$ cat src/rtl/display_scan_ctrl.sv
// display_scan_ctrl: 4-digit common-anode scanner with guard interval, blanking and frame-synchronous double buffer
module display_scan_ctrl #(
    parameter int PRESCALE = 50000,
    parameter int GUARD    = 500
) (
    input  logic        clk,
    input  logic        rst_n,
    input  logic [15:0] digits,
    input  logic [3:0]  dp_in,
    input  logic [3:0]  blank,
    input  logic        lzb,
    input  logic        load,
    output logic [3:0]  nib,
    output logic [3:0]  an,
    output logic        dp,
    output logic        frame_done,
    output logic        busy_pending
);
    typedef enum logic {S_GUARD, S_DRIVE} state_t;

    state_t      st_q, st_d;
    logic [15:0] cnt_q, cnt_d;
    logic [1:0]  idx_q, idx_d;
    logic [23:0] act_q, act_d, pend_q, pend_d;
    logic        busy_q, busy_d, fd_q, fd_d, lzb_q, lzb_d;
    logic        tick, boundary, lz_dark, lit;
    logic [3:0]  zero;

    always_ff @(posedge clk or negedge rst_n) begin
        if (!rst_n) begin
            st_q   <= S_GUARD;
            cnt_q  <= '0;
            idx_q  <= '0;
            act_q  <= '0;
            pend_q <= '0;
            busy_q <= 1'b0;
            fd_q   <= 1'b0;
            lzb_q  <= 1'b0;
        end else begin
            st_q   <= st_d;
            cnt_q  <= cnt_d;
            idx_q  <= idx_d;
            act_q  <= act_d;
            pend_q <= pend_d;
            busy_q <= busy_d;
            fd_q   <= fd_d;
            lzb_q  <= lzb_d;
        end
    end

    // buffers are packed as {blank, dp_in, digits}
    always_comb begin
        tick     = cnt_q == 16'(PRESCALE - 1);
        boundary = tick && idx_q == 2'd3;
        cnt_d    = tick ? '0 : cnt_q + 16'd1;
        idx_d    = tick ? idx_q + 2'd1 : idx_q;
        fd_d     = boundary;
        lzb_d    = lzb;
        act_d    = act_q;
        pend_d   = pend_q;
        busy_d   = busy_q;
        if (boundary) begin
            act_d  = load ? {blank, dp_in, digits} : (busy_q ? pend_q : act_q);
            busy_d = 1'b0;
        end else if (load) begin
            pend_d = {blank, dp_in, digits};
            busy_d = 1'b1;
        end
        st_d = (st_q == S_GUARD) ? ((cnt_q == 16'(GUARD - 1)) ? S_DRIVE : S_GUARD)
                                 : (tick ? S_GUARD : S_DRIVE);
    end

    always_comb begin
        for (int i = 0; i < 4; i++) zero[i] = act_q[4*i +: 4] == 4'd0;
        lz_dark = lzb_q && ((idx_q == 2'd1) ? &zero[3:1] :
                            (idx_q == 2'd2) ? &zero[3:2] :
                            (idx_q == 2'd3) ? zero[3] : 1'b0);
        lit          = st_q == S_DRIVE && !act_q[{3'b101, idx_q}] && !lz_dark;
        nib          = act_q[{idx_q, 2'b00} +: 4];
        an           = lit ? ~(4'b0001 << idx_q) : 4'b1111;
        dp           = lit ? ~act_q[{3'b100, idx_q}] : 1'b1;
        frame_done   = fd_q;
        busy_pending = busy_q;
    end
endmodule

$ cat config.mk
export PLATFORM = ihp-sg13g2
export DESIGN_NAME = display_scan_ctrl
export DESIGN_NICKNAME = d
export VERILOG_FILES = /design/src/rtl/display_scan_ctrl.sv
export SDC_FILE = /design/constraint.sdc
export NUM_CORES = 1
export LEC_CHECK = 0
export BUFFER_PORTS_ARGS = -buffer_cell sg13g2_buf_4
export CAP_MARGIN = 20
export CELL_PAD_IN_SITES_DETAIL_PLACEMENT = 2
export CELL_PAD_IN_SITES_GLOBAL_PLACEMENT = 2
export CORE_MARGIN = 25
export CORE_UTILIZATION = 25
export DETAILED_ROUTE_END_ITERATION = 8
export PLACE_DENSITY = 0.6
export SLEW_MARGIN = 20
export SYNTH_ARGS = -nofsm -noshare
export SYNTH_HDL_FRONTEND = slang
export SYNTH_SLANG_ARGS = --single-unit
export TNS_END_PERCENT = 1
$ cat constraint.sdc
create_clock -name clk -period 4 [get_ports clk]
set_clock_uncertainty 0.1 [all_clocks]
set_input_delay 0.2 -clock clk [delete_from_list [all_inputs] [get_ports clk]]
set_output_delay 0.2 -clock clk [all_outputs]
set_load 0.03 [all_outputs]
# Yosys cells after proc, flatten, opt, wreduce, memory -nomap -nowiden
# Cells that the tools add are included.
# word_totals
register_bits	70
in_bits	28
out_inout_bits	11
elab_cells	54
# classes
n_addsub	2
order_cmp	2
eq_ne	5
shift	2
n_mux	17
n_bitwise	3
n_reduce_logical	15
# op_table
op	n
$mux 24	2
$shiftx 24x5->4	1
$add 16x1->16 const B	1
$eq 16x16->1 const B	1
$eq 16x9->1 const B	1
$mux 16	1
$logic_not 4->1	3
$lt 5x6->1 const B	2
$mux 1	11
$reduce_and 2->1	3
$bmux 1 s2	2
$eq 2x2->1 const B	2
$logic_and 1x1->1	4
$mux 4	1
$not 4->4	1
$reduce_bool 2->1	2
$shl 1x2->4 const A	1
$reduce_and 3->1	1
$add 2x1->2 const B	1
$eq 2x1->1 const B	1
$logic_not 1->1	2
$not 1->1	2

# Depth between registers and ports, before layout
# Gate-level depths: netlist of run 1.
# depth
depth_word	8
ltp_mapped	8

# Worst setup path before layout of run 1
# Ideal clock, no wire load.
# synth_timing
kind	register -> output
start	register idx_q[0]
end	output port an[0]
arrival_time_ns	1.117
t_required_ns	3.700
slack_ns	2.583
stages_incl_launch_ff	5
path_buffers	1
cell_sequence	dfrbpq_1 buf_1 mux4_1 nor3_1 nand3b_1
# synth_via
elab_chain_len	8
word_cells_on_any_way	16
cone_classes	3 x eq/ne; 1 x shift; 6 x mux; 1 x bitwise; 5 x reduce/logical
# synth_lines
item	line_no	text
start: declaration	23	logic [1:0] idx_q, idx_d;
start signal: assignment	42	idx_q <= idx_d;
$eq 2x2->1	77	(idx_q == 2'd3) ? zero[3] : 1'b0);
$mux 1	77	
$mux 1	76	(idx_q == 2'd2) ? &zero[3:2] :
$mux 1	75	lz_dark = lzb_q && ((idx_q == 2'd1) ? &zero[3:1] :
$logic_and 1x1->1	75	
$logic_not 1->1	78	lit = st_q == S_DRIVE && !act_q[{3'b101, idx_q}] && !lz_dark;
$logic_and 1x1->1	78	
$mux 4 *	80	an = lit ? ~(4'b0001 << idx_q) : 4'b1111;
end: declaration	14	output logic [3:0] an,
# Every way passes the cells marked *; elsewhere a longest branch is shown, timed or not. The select of a mux whose other input is x is not followed.

# Worst setup path after layout of run 1
# layout_timing
start	register cnt_q[2]
end	register pend_q[12]
# layout_via
elab_chain_len	4
# layout_lines
item	line_no	text
start: declaration	22	logic [15:0] cnt_q, cnt_d;
start signal: assignment	41	cnt_q <= cnt_d;
$eq 16x16->1	53	tick = cnt_q == 16'(PRESCALE - 1);
$logic_and 1x1->1	54	boundary = tick && idx_q == 2'd3;
$not 1->1 (no line)	n/a	
$reduce_and 2->1 (no line)	n/a	
end signal: assignment	44	pend_q <= pend_d;
end: declaration	24	logic [23:0] act_q, act_d, pend_q, pend_d;
# No other way between the ends.
# A chain may end at the register's enable or synchronous reset.

==> out/metrics.yaml, run 1 <==
global_route:
  antenna_found_initial: 0
  overflow: 0
  grt_util_all_layers_pct: 4.404
  grt_pass1_vias: 2943
  grt_start_max_net_pins: 17
  grt_first_pass_wirelength_um: 20530
sta:
  drv_fanout: 1
  worstMarginPinSlew_ns: 0.5827
  finalSetupTns_ns: 0
  max_slew_margin_pct: 76.76
  rsz0062_at_grt: "no"
  slew_viol_final: 0
  fin_crit_ns: 2.078
  setup_viol: 0
  finalHoldViolCount: 0
  period_share_pct: 51.94
  fmax_mhz: 481.3
routing:
  drt-wirelength-per-cell_um: 32.15
  metal2_length_um: 7263
  drt_iter0_markers: 88
  drc: 0
  vias_per_cell: 6.248
  num_vias: 2574
  drt_pass1_iterations: 4
  wl_um: 13240
  drtAntennaViolNets: 0
  dr_wl_metal3_um: 5955
  wl_metal4_um: 25
power:
  p_leak_nw: 1071
  p_seq_share_pct: 50.5
  p_per_area_mw_per_mm2: 241.7
  fin_total_pwr_mw: 1.922
  peakVddDrop_uv: 2902
  combPwrFrac_pct: 4.7
  internal_power_mw: 1.619
  swShare_pct: 15.69
  p_sw_mw: 0.3015
  p_clk_share_pct: 44.8
synthesis:
  yosys.area_share.simple_pct: 16.15
  yosysUniqueCellTypes: 30
  synth_compound_area_share_pct: 8.619
  syn-num-nets: 339
  synth_comb_area_leader: "simple AND/OR/NAND/NOR gates"
  ys_ff_latch: 70
  yosysSeqAreaShare_pct: 55.28
  synthMuxAreaShare_pct: 10.71
  netlist_instances: 311
  syn_avg_cell_area_um2: 19.95
  synth_xor_area_share_pct: 3.744
  synth_warnings: 1
  synthesis.area_mm2: 0.006203
finish:
  multi_input_area_mm2: 0.002433
  fillers: 1638
  final_nets: 432
  n_antenna_cell: 0
  syn_to_final_growth_pct: 28.14
  final_common_cell: "dfrbpq_1"
  final_cell_mix: "dfrbpq_1 (70), buf_4 (38), buf_1 (31)"
  drive_gt1_share_pct: 14.81
  seq_area_mm2: 0.003429
  final_util_pct: 32.68
  fin_area_mm2: 0.007949
  fin_cells: 412
clock_tree:
  clock_path_buffers: 2
  cts-buffers-inserted: 17
  h-tree-depth: 4
  insertion_delay_ns: 0.30
  cts_sinks: 70
  cts-root-buf: "buf_8"
  cts_resized: 0
  clkSlewWorstSetupHoldPaths_ns: 0.03
  cts_tree: "done"
floorplanning:
  nWellTaps: 0
  initial_core_util_pct: 25.50
  fp.dieArea_mm2: 0.04307
  rows: 41
  core_mm2: 0.02433
  die_w_um: 207.5
  pin_count: 39
  die_h_um: 207.5
run_status:
  outcome: "finished with violations"
  violations: "max-fanout violations"
placed_design:
  placed_cell_area_mm2: 0.006721
  hpwlAfterDp_um: 10070
  io_buffer_count: 38
  placed_cells: 359
  gp_congestion: 0.4826
critical_path:
  path_max_fanout: 8
  worst_setup_path_start_kind: "register"
  end_kind: "register"
  crit_arrival_ns: 2.15
  cp_data_required_time_ns: 4.08
  critical_path_class: "register to register"
job:
  drv_cap: 0
min_path:
  hold_path.class: "input port to register"
-- cell type report --
cell class | count | share of cell area, %
repair buffers | 95 | 15.11
inverters | 15 | 1.027
clock inverters | 10 | 0.6848
multi-input cells | 205 | 30.61
flip-flops and latches | 70 | 43.14
clock buffers | 17 | 9.427
-- power by group through the flow --
stage                     Combinational, mW  Clock (mW)  Sequential [mW]
after CTS                            0.0919       0.873            0.971
after detailed placement             0.0751           0            0.979
after floorplan                      0.0415           0            0.974
final                                0.0901       0.860            0.971
after global placement               0.0730           0            0.978
after global routing                 0.0986       0.906            0.974
-- sequential cells by signal, summed over array words and instances, names as in the netlist --
signal and cells:
act_q 24, busy_pending 1, cnt_q 16, frame_done 1, idx_q 2, lzb_q 1
pend_q 24, st_q 1
-- cell usage after synthesis, drive strengths merged --
cell type / count / area share (%)
nor2: 17 / 2.0
nand4: 6 / 1.1
xnor2: 11 / 2.6
or2: 9 / 1.3
mux4: 6 / 3.7
xor2: 5 / 1.2
and3: 4 / 0.82
nand2: 28 / 3.3
a221oi: 8 / 1.9
inv: 15 / 1.3
a22oi: 16 / 2.8
and2: 3 / 0.44
nand3: 7 / 1.0
o21ai: 26 / 3.8
or4: 1 / 0.23
nand3b: 3 / 0.61
dfrbpq: 70 / 55
a21oi: 1 / 0.15
nor4: 6 / 1.6
nor2b: 17 / 2.5
nor3: 6 / 1.1
buf: 21 / 4.2
nand2b: 1 / 0.15
mux2: 24 / 7.0
-- per-layer routing --
| metal | GRT usage [%] | up-vias | share of wire (%) |
|---|---|---|---|
| Metal1 | - | 1356 | - |
| Metal2 | 10.94 | 1214 | 55 |
| Metal3 | 7.073 | 4 | 45 |
| Metal4 | 0 | 0 | 0.19 |
| Metal5 | 0 | - | 0 |
-- worst max-delay path, stage by stage, from the launching register on --
cell and delay [ns]:
dfrbpq_1 0.22, nand4_1 0.40, nor4_2 0.22, nand3_1 0.34
nand2_2 0.21, buf_1 0.26, mux2_1 0.22
-- what timing repair did --
| item | 4_1_cts | 5_1_grt |
|---|---|---|
| setup buffers | 0 | 0 |
| hold buffers | 26 | 0 |
| endpoints found under the hold margin | 35 | 0 |
-- final timing paths --
path / start / slack (ns) / endpoint / depth (start not counted)
max: cnt_q[2]$_DFF_PN0_ / 1.92 / pend_q[12]$_DFFE_PN0P_ / 6
min in group asynchronous: rst_n / 0.38 / pend_q[22]$_DFFE_PN0P_ / 2
min: load / 0.1 / busy_pending$_DFFE_PN0P_ / 4
min reg2reg: cnt_q[13]$_DFF_PN0_ / 0.19 / cnt_q[13]$_DFF_PN0_ / 1
max reg2reg: cnt_q[2]$_DFF_PN0_ / 1.92 / pend_q[12]$_DFFE_PN0P_ / 6
max in group asynchronous: rst_n / 2.66 / cnt_q[8]$_DFF_PN0_ / 5
-- cells by family after synthesis --
kind of cell,Yosys count
and+or+nand+nor,108
DFF,70
AOI/OAI and AO/OA,51
buffers and inverters,36
muxes,30
xor gates and xnor gates,16
-- per-stage QoR --
step                      worst slack, ns  hold WS (ns)
final                               1.922       0.09675
after global routing                1.761       0.09831
after CTS                           1.878       0.08570
after detailed placement            1.925        0.1832
after global placement              2.023        0.1830
after floorplan                     2.583        0.1322
No activity file was read; power rests on OpenSTA's default activity.
==> run 2, diff against run 1 <==
PLACE_DENSITY = 0.62   (was 0.6)
clock period = 1.9 ns   (was 4 ns; I/O delays follow)
==> out/metrics.yaml, run 2 (synthesis gave the netlist of run 1 again) <==
routing:
  drt_iter0_markers: 56  # -36%
  num_vias: 2579  # +0.19%
  metal2_length_um: 7408  # +2.0%
  drtAntennaViolNets: 0  # unchanged
  dr_wl_metal3_um: 5749  # -3.5%
  drt_pass1_iterations: 4  # unchanged
  drc: 0  # unchanged
  wl_metal4_um: 42  # +68%
  vias_per_cell: 6.185  # -1.0%
  drt-wirelength-per-cell_um: 31.66  # -1.5%
  wl_um: 13200  # -0.32%
finish:
  fillers: 1629  # -0.55%
  final_cell_mix: "dfrbpq_1 (70), buf_4 (38), buf_1 (31)"
  drive_gt1_share_pct: 15.83  # +1.0 points
  fin_area_mm2: 0.008052  # +1.3%
  final_common_cell: "dfrbpq_1"
  syn_to_final_growth_pct: 29.80
  n_antenna_cell: 0  # unchanged
  final_nets: 437  # +1.2%
  top_regs: "act_q x24, pend_q x24, cnt_q x16"
min_path:
  hold_depth: 2  # -2
  hold_start: "lzb"
  hold_path.class: "input port to register"
  min_to: "lzb_q$_DFF_PN0_"
floorplanning:
  die_w_um: 207.5  # unchanged
  initial_core_util_pct: 25.50  # unchanged
  nWellTaps: 0  # unchanged
  die_h_um: 207.5  # unchanged
  fp.dieArea_mm2: 0.04307  # unchanged
  rows: 41  # unchanged
  pin_count: 39  # unchanged
  core_mm2: 0.02433  # unchanged
critical_path:
  path_max_fanout: 7  # -1
  worst_setup_path_start_kind: "register"
  cp_data_required_time_ns: 1.70  # -2.38 ns
  critical_path_class: "register to primary output"
  crit_arrival_ns: 1.42  # -0.73 ns
  ff2ff_setup_slack_ns: 0.32  # -1.60 ns
  end_kind: "primary output"
  reg2reg_to: "pend_q[6]$_DFFE_PN0P_"
  reg2reg_depth: 7  # +1
  timing.rr.start: "cnt_q[1]$_DFF_PN0_"
global_route:
  grt_start_max_net_pins: 17  # unchanged
  grt_first_pass_wirelength_um: 21200  # +3.3%
  antenna_found_initial: 0  # unchanged
  grt_util_all_layers_pct: 4.418  # +0.014 points
  grt_pass1_vias: 3041  # +3.3%
  overflow: 0  # unchanged
clock_tree:
  cts-root-buf: "buf_8"
  insertion_delay_ns: 0.29  # about the same
  h-tree-depth: 4  # unchanged
  clkSlewWorstSetupHoldPaths_ns: 0.03  # about the same
  clock_path_buffers: 2  # unchanged
  cts_tree: "done"
  cts-buffers-inserted: 17  # unchanged
  cts_setup_buffers: 0  # unchanged
  cts_sinks: 70  # unchanged
sta:
  setup_viol: 0  # unchanged
  slew_viol_final: 0  # unchanged
  drv_fanout: 1  # unchanged
  finalHoldViolCount: 0  # unchanged
  fmax_mhz: 617.6
  worstMarginPinSlew_ns: 0.2500  # -0.3328 ns
  whs_ns: 0.1841  # +0.08735 ns
  fin_crit_ns: 1.619
  rsz0062_at_grt: "no"
  finalSetupTns_ns: 0  # unchanged
  period_share_pct: 85.22
  max_slew_margin_pct: 90.03  # +13 points
placed_design:
  hpwlAfterDp_um: 10130  # +0.55%
  placed_cell_area_mm2: 0.006800  # +1.2%
  io_buffer_count: 38  # unchanged
  gp_congestion: 0.4828  # about the same
run_status:
  outcome: "finished with violations"
  violations: "max-fanout violations"
power:
  p_per_area_mw_per_mm2: 502.0  # +110%
  peakVddDrop_uv: 4435  # +53%
  p_leak_nw: 1068  # -0.30%
job:
  drv_cap: 0  # unchanged
run 2: changes by cell type in the layout (fill, tap and decap cells not counted):
cell and delta:
buf_8 +3, nor3_1 -1, buf_2 +1, dlygate4sd3_1 +1
nor3_2 +1
run 2: worst max-delay path by stage:
stage / from / end / slack [ns] / cells after the start
2_1_floorplan: cnt_q[2]$_DFF_PN0_ / pend_q[0]$_DFFE_PN0P_ / 0.58 / 8
3_3_place_gp: cnt_q[2]$_DFF_PN0_ / pend_q[23]$_DFFE_PN0P_ / 0.37 / 7
3_5_place_dp: cnt_q[1]$_DFF_PN0_ / pend_q[6]$_DFFE_PN0P_ / 0.31 / 7
4_1_cts: idx_q[0]$_DFFE_PN0P_ / an[0] / 0.09 / 7
5_1_grt: idx_q[0]$_DFFE_PN0P_ / an[0] / 0.11 / 7
6_report: idx_q[0]$_DFFE_PN0P_ / an[0] / 0.28 / 7
run 2: cell type report:
type | instances | area [um2] | area share [%]
Sequential cell | 70 | 3429 | 42.59
Timing Repair Buffer | 100 | 1297 | 16.11
Clock buffer | 17 | 749.3 | 9.306
Clock inverter | 10 | 54.43 | 0.6760
Multi-Input combinational cell | 205 | 2440 | 30.31
Inverter | 15 | 81.65 | 1.014
run 2: worst max-delay path: stages (launching register included):
cell and delay [ns]:
dfrbpq_1 0.24, buf_1 0.16, nor2b_1 0.10, a21oi_1 0.07, nor3_1 0.06, nor3_2 0.19, nand3b_1 0.18, buf_4 0.13
run 2: power breakdown:
group / switching (mW) / internal (mW)
logic: 0.0770 / 0.122
registers: 0.0243 / 2.02
clock network: 0.525 / 1.27
total: 0.627 / 3.41
run 2: routing by layer:
metal / vias to the layer above / part of all wire, % / GRT usage (%)
Metal1: 1365 / - / -
Metal2: 1195 / 56 / 10.96
Metal3: 19 / 44 / 7.106
Metal4: 0 / 0.32 / 0
Metal5: - / 0 / 0
run 2: stage by stage:
step / power [mW] / cells / util, % / worst slack [ns]
after floorplan: 2.138 / 311 / - / 0.5775
after CTS: 4.084 / 417 / 33.07 / 0.08764
after global routing: 4.168 / 417 / 33.10 / 0.1072
after detailed placement: 2.225 / 363 / 27.96 / 0.3096
after global placement: 2.221 / 363 / 27.96 / 0.3674
final: 4.042 / 417 / 33.10 / 0.2809
run 2: what timing repair did:
item                                    4_1_cts  5_1_grt
endpoints found under the hold margin        50        0
hold buffers                                 27        0
gates resized for setup                       0        1
endpoints found under the setup margin        0        5
==> run 3, diff against run 2 <==
CELL_PAD_IN_SITES_DETAIL_PLACEMENT = 1   (was 2)
CELL_PAD_IN_SITES_GLOBAL_PLACEMENT = 1   (was 2)
PLACE_DENSITY = 0.56   (was 0.62)
==> out/metrics.yaml, run 3 (synthesis gave the netlist of run 1 again) <==
clock_tree:
  clock_path_buffers: 2  # unchanged
  cts_sinks: 70  # unchanged
  cts-buffers-inserted: 17  # unchanged
  insertion_delay_ns: 0.30  # about the same
  cts-root-buf: "buf_8"
  h-tree-depth: 4  # unchanged
  cts_tree: "done"
  clkSlewWorstSetupHoldPaths_ns: 0.03  # about the same
finish:
  fin_area_mm2: 0.008021  # -0.38%
  final_cell_mix: "dfrbpq_1 (70), buf_4 (38), buf_1 (34)"
  n_antenna_cell: 0  # unchanged
  drive_gt1_share_pct: 15.51  # -0.31 points
  final_nets: 439  # +0.46%
  final_common_cell: "dfrbpq_1"
  fin_cells: 419  # +0.48%
  fillers: 1668  # +2.4%
  syn_to_final_growth_pct: 29.31
  top_regs: "act_q x24, pend_q x24, cnt_q x16"
min_path:
  hold_start: "lzb"
  hold_path.class: "input port to register"
  min_to: "lzb_q$_DFF_PN0_"
  hold_depth: 2  # unchanged
sta:
  setup_viol: 0  # unchanged
  finalSetupTns_ns: 0  # unchanged
  max_slew_margin_pct: 84.10  # -5.9 points
  fmax_mhz: 571.1  # -7.5%
  whs_ns: 0.1801  # -0.004034 ns
  drv_fanout: 1  # unchanged
  period_share_pct: 92.16  # +6.9 points
  rsz0062_at_grt: "no"
  worstMarginPinSlew_ns: 0.3987  # +0.1487 ns
  fin_crit_ns: 1.751  # +0.1319 ns
  slew_viol_final: 0  # unchanged
  finalHoldViolCount: 0  # unchanged
floorplanning:
  die_w_um: 207.5  # unchanged
  rows: 41  # unchanged
  die_h_um: 207.5  # unchanged
  pin_count: 39  # unchanged
  initial_core_util_pct: 25.50  # unchanged
  nWellTaps: 0  # unchanged
  fp.dieArea_mm2: 0.04307  # unchanged
  core_mm2: 0.02433  # unchanged
critical_path:
  reg2reg_to: "pend_q[10]$_DFFE_PN0P_"
  slowest_stage: "nand4_1"
  worst_setup_path_start_kind: "register"
  cp_data_required_time_ns: 1.97  # +0.27 ns
  path_max_fanout: 6  # -1
  ff2ff_setup_slack_ns: 0.15  # -0.17 ns
  crit_chain: "nand4_1 -> nor4_2 -> nand3_1 -> nand2_2 -> buf_1 -> mux2_1"
  reg2reg_depth: 6  # -1
  crit_arrival_ns: 1.83  # +0.41 ns
  critical_path_class: "register to register"
  end_kind: "register"
  cp-startpoint: "cnt_q[2]$_DFF_PN0_"
  timing.rr.start: "cnt_q[2]$_DFF_PN0_"
  cpPeakStageDelay_ns: 0.37  # +0.13 ns
routing:
  drc: 0  # unchanged
  drt_pass1_iterations: 4  # unchanged
  vias_per_cell: 6.150  # -0.55%
  drt-wirelength-per-cell_um: 30.90  # -2.4%
  wl_um: 12950  # -1.9%
  drt_iter0_markers: 105  # +88%
  num_vias: 2577  # -0.078%
  drtAntennaViolNets: 0  # unchanged
global_route:
  antenna_found_initial: 0  # unchanged
  grt_util_all_layers_pct: 4.347  # -0.071 points
  grt_start_max_net_pins: 17  # unchanged
  overflow: 0  # unchanged
  grt_pass1_vias: 2963  # -2.6%
  grt_first_pass_wirelength_um: 20530  # -3.1%
placed_design:
  placed_cell_area_mm2: 0.006770  # -0.45%
  gp_congestion: 0.4854  # +0.54%
  io_buffer_count: 38  # unchanged
  placed_cells: 365  # +0.55%
  hpwlAfterDp_um: 9973  # -1.5%
run_status:
  outcome: "finished with violations"
  violations: "max-fanout violations"
job:
  drv_cap: 0  # unchanged
power:
  p_leak_nw: 1047  # -1.9%
  peakVddDrop_uv: 4123  # -7.0%
  p_per_area_mw_per_mm2: 502.3  # about the same
==> run 3: what timing repair did <==
action	CTS	global route
hold endpoints to repair	52	0
gates resized for setup	0	1
hold buffers	27	0
setup buffers	0	0
setup endpoints to repair	0	5
==> run 3: worst max-delay path: cells and delay by family, from the launching register on <==
family / cells / cell delay, ns
simple gates: 4 / 0.89
buf+inv: 1 / 0.21
flops: 1 / 0.22
mux: 1 / 0.20
==> run 3: cell type report <==
| cell class | count | area, um2 | area share, % |
|---|---|---|---|
| Clock buffer | 17 | 749.3 | 9.342 |
| Timing Repair Buffer | 102 | 1266 | 15.79 |
| Multi-Input combinational cell | 205 | 2440 | 30.42 |
| Clock inverter | 10 | 54.43 | 0.6786 |
| Sequential cell | 70 | 3429 | 42.75 |
| Inverter | 15 | 81.65 | 1.018 |
==> run 3: worst max-delay path by stage <==
stage | end | slack (ns) | cells past startpoint
finish | pend_q[10]$_DFFE_PN0P_ | 0.15 | 6
global route | pend_q[10]$_DFFE_PN0P_ | 0.01 | 6
CTS | an[1] | 0.02 | 7
detailed placement | pend_q[14]$_DFFE_PN0P_ | 0.13 | 6
global placement | pend_q[12]$_DFFE_PN0P_ | 0.26 | 6
floorplan | pend_q[0]$_DFFE_PN0P_ | 0.58 | 8
==> run 3: per-layer routing <==
metal	track usage (%)	wire, um
Metal4	0	60
Metal2	10.88	7325
Metal5	0	0
Metal3	6.920	5561
==> run 3: power breakdown <==
part,total (mW),internal (mW),switching [mW]
clock,1.79,1.27,0.518
sequential,2.04,2.02,0.0236
combinational,0.193,0.118,0.0756
total,4.03,3.41,0.617
==> run 3: per-stage QoR <==
stage / setup WS (ns) / utilization, % / total power, mW
after global placement: 0.2604 / 27.83 / 2.215
after CTS: 0.02435 / 32.95 / 4.071
final: 0.1490 / 32.98 / 4.029
after global routing: 0.01197 / 32.98 / 4.152
after detailed placement: 0.1335 / 27.83 / 2.220
after floorplan: 0.5775 / - / 2.138
